$ cat src/rtl/alu_pipe.sv
// -----------------------------------------------------------------------------
// alu_pipe -- two-stage pipelined accumulator ALU with valid/ready handshakes.
//
// Stage S1 registers an accepted request (opcode, accumulator, data operand).
// Stage S2 registers the computed result together with its zero/carry flags
// and the opcode that produced it. Both stages advance independently, so a
// stage may accept and drain on the same edge. The pipeline sustains one
// operation per cycle while out_ready is high.
//
// Optional feature (compile-time macro):
//   ALU_PIPE_SAT_EN  when defined, ADD saturates to all-ones on carry-out
//                    (out_carry still 1) and out_zero follows the saturated
//                    value. When undefined, ADD wraps modulo 2^WIDTH.
//
// Parameters:
//   WIDTH        operand/result width in bits (2..64), default 8
//
// Ports:
//   clk          clock, rising-edge active
//   rst_         asynchronous active-low reset
//   in_valid     request valid
//   in_ready     request can be accepted this cycle
//   in_opcode    operation (alu_pipe_pkg::opcode_t encoding)
//   in_accum     accumulator operand
//   in_data      data operand
//   out_valid    result valid
//   out_ready    downstream consumes the result this cycle
//   out_result   operation result
//   out_zero     out_result == 0
//   out_carry    unsigned carry out of ADD, 0 for every other opcode
//   out_opcode   opcode that produced out_result
// -----------------------------------------------------------------------------

package alu_pipe_pkg;
    typedef enum logic [2:0] {
        HLT = 3'd0,
        SKZ = 3'd1,
        ADD = 3'd2,
        AND = 3'd3,
        XOR = 3'd4,
        LDA = 3'd5,
        STO = 3'd6,
        JMP = 3'd7
    } opcode_t;
endpackage

module alu_pipe
    import alu_pipe_pkg::*;
#(
    parameter int WIDTH = 8
) (
    input  logic             clk,
    input  logic             rst_,
    input  logic             in_valid,
    output logic             in_ready,
    input  logic [2:0]       in_opcode,
    input  logic [WIDTH-1:0] in_accum,
    input  logic [WIDTH-1:0] in_data,
    output logic             out_valid,
    input  logic             out_ready,
    output logic [WIDTH-1:0] out_result,
    output logic             out_zero,
    output logic             out_carry,
    output logic [2:0]       out_opcode
);

    // ------------------------------------------------------------------
    // Stage S1: captured request
    // ------------------------------------------------------------------
    logic             s1_valid;
    opcode_t          s1_opcode;
    logic [WIDTH-1:0] s1_accum;
    logic [WIDTH-1:0] s1_data;

    // S2 can take a new value when it is empty or is being drained now.
    logic s2_take;
    assign s2_take = !out_valid || out_ready;

    // Reset is folded in so the block advertises "not ready" while held in
    // reset; otherwise this depends only on registered state and out_ready.
    assign in_ready = rst_ && (!s1_valid || s2_take);

    // NOTE: sequential state uses non-blocking assignments so every register
    // samples pre-edge values regardless of statement order.
    always_ff @(posedge clk or negedge rst_) begin
        if (!rst_) begin
            s1_valid  <= 1'b0;
            s1_opcode <= HLT;
            // NOTE: payload registers are reset as well so that nothing
            // undefined can ever reach the outputs; they are few bits wide.
            s1_accum  <= '0;
            s1_data   <= '0;
        end else begin
            if (in_valid && in_ready) begin
                s1_valid  <= 1'b1;
                s1_opcode <= opcode_t'(in_opcode);
                s1_accum  <= in_accum;
                s1_data   <= in_data;
            end else if (s2_take) begin
                // Current occupant (if any) moves into S2 this edge.
                s1_valid <= 1'b0;
            end
        end
    end

    // ------------------------------------------------------------------
    // ALU between S1 and S2
    // ------------------------------------------------------------------
    logic [WIDTH:0]   alu_sum;
    logic [WIDTH-1:0] alu_result;
    logic             alu_carry;
    logic             alu_zero;

    // NOTE: every combinational output gets a default before the case so no
    // path leaves it unassigned (which would infer a latch).
    always_comb begin
        alu_sum    = {1'b0, s1_data} + {1'b0, s1_accum};
        alu_result = s1_accum;
        alu_carry  = 1'b0;
        case (s1_opcode)
            ADD: begin
                alu_result = alu_sum[WIDTH-1:0];
                alu_carry  = alu_sum[WIDTH];
`ifdef ALU_PIPE_SAT_EN
                if (alu_sum[WIDTH]) begin
                    alu_result = '1;
                end
`endif
            end
            AND:     alu_result = s1_data & s1_accum;
            XOR:     alu_result = s1_data ^ s1_accum;
            LDA:     alu_result = s1_data;
            // HLT, SKZ, STO, JMP and any unknown encoding pass the accumulator.
            default: alu_result = s1_accum;
        endcase
        alu_zero = (alu_result == '0);
    end

    // ------------------------------------------------------------------
    // Stage S2: registered result and flags
    // ------------------------------------------------------------------
    always_ff @(posedge clk or negedge rst_) begin
        if (!rst_) begin
            out_valid  <= 1'b0;
            out_result <= '0;
            out_zero   <= 1'b0;
            out_carry  <= 1'b0;
            out_opcode <= HLT;
        end else if (s2_take) begin
            out_valid <= s1_valid;
            // Flags are loaded together with the result, so they always
            // describe the operation currently presented.
            if (s1_valid) begin
                out_result <= alu_result;
                out_zero   <= alu_zero;
                out_carry  <= alu_carry;
                out_opcode <= s1_opcode;
            end
        end
    end

endmodule

$ cat config.mk
export PLATFORM = ihp-sg13g2
export DESIGN_NAME = alu_pipe
export DESIGN_NICKNAME = d
export VERILOG_FILES = /design/src/rtl/alu_pipe.sv
export SDC_FILE = /design/constraint.sdc
export NUM_CORES = 1
export LEC_CHECK = 0
export BUFFER_PORTS_ARGS = -buffer_cell sg13g2_buf_2
export CAP_MARGIN = 20
export CORE_ASPECT_RATIO = 0.7
export CORE_UTILIZATION = 51
export DETAILED_ROUTE_END_ITERATION = 16
export PLACE_DENSITY = 0.76
export SYNTH_ARGS = -nofsm -noshare
export SYNTH_HDL_FRONTEND = slang
export SYNTH_SLANG_ARGS = --single-unit
$ cat constraint.sdc
create_clock -name clk -period 1.45 [get_ports clk]
set_input_delay 0.0725 -clock clk [delete_from_list [all_inputs] [get_ports clk]]
set_output_delay 0.0725 -clock clk [all_outputs]
set_load 0.01 [all_outputs]
==> summary.txt <==
Outcome
  • Status: finished, violations left
  • Failing checks: setup timing

Clock network
  • Clock Pin Slew Worst Setup and Hold Paths: around 0.040 ns
  • H-Tree Level Count: 3
  • CTS sink cnt: 34
  • Clock Latency Late Sink: ~0.23 ns
  • CTS root buf: buf_4
  • CTS Buf Count: 9
  • CTS tree: done
  • Clock buffer depth: 2

Drt
  • Vias: 2044
  • Via-per-instance ratio: between 5 and 6
  • Initial DRC Count: 150
  • DRC viols: 0
  • Drt total wl: 7800 um
  • DRT antenna net count: 0
  • Pre-antenna DRT Iters: 4
  • DR WL/cell: between 20 and 25 um

Synth
  • Mean Syn Cell Area: ~16 sq um
  • Post-synthesis sequential area ratio: between 40 and 50%
  • Post-synth cell types: 31
  • Post-Syn Area: approximately 3800 sq um
  • Top cells by area, synth: dfrbpq_1, mux2_1, o21ai_1
  • Yosys top cell area share: a little over two fifths
  • Syn Nets: approximately 260
  • Syn Inst Count: 241
  • #FFs+latches synth: 34
  • Largest area contributor in the synthesized netlist: dfrbpq_1
  • Yosys warning count: 1

Setup path
  • Crit path required time: about 1.6 ns
  • Critical-path top delay cell: dfrbpq_2
  • Crit-path max FO: 4
  • Crit path depth: 12
  • Crit path DAT: 1.63 ns
  • Slowest stage delay, CP: 0.20 ns
  • Reg2Reg Depth: 12
  • Crit start category: register
  • Top delay family on crit path: buffers and inverters
  • CP Cell Sequence: a21o_1 > a221oi_1 > buf_2 > nor2_2 > nand3_1 > nand4_1 > buf_2 > buf_1 > buf_1 > nand2_1 > a21oi_1 > mux2_1
  • Crit path buf inv count: 4
  • CP endpoint kind: register
  • Critical path class: reg -> reg

Finish
  • Final core utilization: 68.0%
  • Area Overhead vs Synth: 24.7%
  • Nets: around 370
  • Final instance area: ~4800 sq um
  • # diodes: 0
  • Share of cells above drive strength 1: about a fifth

Floorplan
  • CORE AREA: 7020 sq um
  • Num rows: 18
  • Die area: 14900 sq um
  • Die Span X: 139 um
  • Tapcells: 0
  • Die height: about 110 um
  • Initial Util: 54.5%
  • IO Count: 38

STA
  • Highest clock rate: around 0.66 GHz
  • Period utilization: 105%
  • Max-fanout violation count: 0
  • Pins over their slew limit: 0
  • Hold Fails Final Rpt: 0
  • Setup violations, final: 4
  • Slew @ Worst Pin: between 0.2 and 0.3 ns
  • Period minus WS final: 1.52 ns
  • Unrepaired setup endpoints after global routing: yes
  • Fin worst setup slack: -0.0654 ns
  • Worst clock skew: just under 0.007 ns
  • Slew headroom: 89.3%

Flow run
  • Max_cap viols: 0

Place
  • Post-detail-place hpwl: a little under 6000 um
  • Port bufs: 37
  • Gp weighted congestion: ~0.49
  • Placed Area: about 4400 sq um

Min path
  • Worst hold stages: 2
  • Min-delay worst type: in -> reg

Power and ir drop
  • P_sw: roughly 0.83 mW
  • Clk pwr share: between 10% and 20%
  • Sequential share of power: between 50% and 60%
  • Pwr dens: ~650 nW/um^2
  • Pint: 2.27 mW
  • Pleak: roughly 170 nW
  • Sw Ratio: a little over a quarter
  • Combinational fraction of design power: 31.4%
  • Peak VDD IR: slightly below 7 mV

Global routing
  • Initial antenna violation count: 0
  • First-pass GRT wire length: 12600 um
  • Largest net degree at the start of global routing: 9
  • Total congestion overflow: 0
  • Vias in the first global route: roughly 2100
  • Gr usage total: a little under 8%
logic make-up (layout without fill, tap and decap cells):
kind of cell | Yosys count | count (layout) | synth area share (%)
buffers and inverters | 29 | 136 | 6.06
multiplexers | 26 | 26 | 12.4
AND/OR/NAND/NOR | 87 | 87 | 20.5
AO/OA/AOI/OAI | 61 | 61 | 16.1
XOR/XNOR | 4 | 4 | 1.52
flip-flops | 34 | 34 | 43.5
synthesized netlist by cell type (all sizes together):
| library cell | number |
|---|---|
| nand4 | 3 |
| o21ai | 33 |
| and4 | 1 |
| inv | 14 |
| nor4 | 6 |
| nand2b | 5 |
| a21o | 6 |
| nand2 | 20 |
| nand3 | 4 |
| or2 | 4 |
| xnor2 | 2 |
| nor3 | 8 |
| and2 | 13 |
| a221oi | 6 |
| dfrbpq | 34 |
| a21oi | 12 |
| a22oi | 4 |
| or3 | 1 |
| and3 | 2 |
| mux2 | 26 |
| buf | 15 |
| nand3b | 4 |
| nor2b | 3 |
| xor2 | 2 |
| nor2 | 13 |
flip-flops by register name (all words and copies together), names as in the netlist:
name        flops
out_valid       1
s1_accum        8
s1_valid        1
s1_opcode       3
out_result      8
out_carry       1
out_zero        1
s1_data         8
out_opcode      3
repair_timing:
item,4_1_cts,5_1_grt
resized for setup,7,9
endpoints found under the setup margin,4,6
setup buffers,8,3
hold buffers,0,2
pin swaps,12,17
hold endpoints to repair,0,2
final cells by class:
type,count,area [sq um]
clock buffers,10,138
clock inverters,6,32.7
fillers,344,2240
inverters,14,76.2
multi-input cells,178,1970
flip-flops and latches,34,1680
repair buffers,106,880
power by group through the flow:
stage               Clock, mW  Combinational [mW]  Sequential, mW
floorplan                   0               0.556            1.65
global placement            0               0.874            1.65
detailed placement          0               0.895            1.66
CTS                     0.493               0.943            1.65
global route            0.538                1.08            1.67
finish                  0.482               0.976            1.65
final timing paths:
check | startpoint | end | slack [ns]
max | s1_data[0]$_DFFE_PN0P_ | out_carry$_DFFE_PN0P_ | -0.07
min | in_accum[4] | s1_accum[4]$_DFFE_PN0P_ | 0.03
max reg2reg | s1_data[0]$_DFFE_PN0P_ | out_carry$_DFFE_PN0P_ | -0.07
min reg2reg | out_result[2]$_DFFE_PN0P_ | out_result[2]$_DFFE_PN0P_ | 0.28
max in group asynchronous | rst_ | out_result[5]$_DFFE_PN0P_ | 0.70
min in group asynchronous | rst_ | s1_data[0]$_DFFE_PN0P_ | 0.06
metal layers:
layer | track usage [%] | up-vias | part of all wire [%] | wire length (um)
Metal5 | 0 | - | 0 | 0
Metal4 | 0.100 | 0 | 3.7 | 288
Metal3 | 12.2 | 50 | 47 | 3680
Metal2 | 19.6 | 907 | 49 | 3830
Metal1 | - | 1087 | - | -
placed cells by master, fill, tap and decap left out, types with 2 or more instances in the layout:
cell type | Yosys | final
nand3b_1 | 4 | 4
nor2_1 | 12 | 12
a22oi_1 | 4 | 4
buf_4 | 3 | 10
and2_1 | 13 | 13
nand2b_1 | 5 | 5
nor3_1 | 8 | 8
nor4_2 | 0 | 3
o21ai_1 | 33 | 33
a21oi_1 | 12 | 11
a221oi_1 | 6 | 6
xor2_1 | 2 | 2
nand3_1 | 4 | 4
or2_1 | 3 | 3
xnor2_1 | 2 | 2
mux2_2 | 2 | 2
and3_1 | 2 | 2
mux2_1 | 24 | 24
dfrbpq_1 | 34 | 27
buf_1 | 6 | 57
dfrbpq_2 | 0 | 7
nand4_1 | 3 | 3
inv_1 | 14 | 20
nand2_1 | 20 | 20
dlygate4sd3_1 | 0 | 2
buf_2 | 5 | 47
nor4_1 | 6 | 3
a21o_1 | 6 | 5
nor2b_1 | 3 | 3
through the flow:
step / setup WS, ns / instances / hold WS, ns / power (mW) / TNS [ns]
after global routing: -0.200 / 348 / 0.00214 / 3.29 / -0.891
final: -0.0654 / 348 / 0.0300 / 3.11 / -0.201
after CTS: -0.0784 / 345 / 0.0174 / 3.08 / -0.193
after global placement: -0.0489 / 321 / 0.263 / 2.52 / -0.0911
after floorplan: -0.0119 / 241 / 0.170 / 2.21 / -0.0119
after detailed placement: -0.103 / 321 / 0.265 / 2.55 / -0.208
Power figures use the tool's default switching activity.
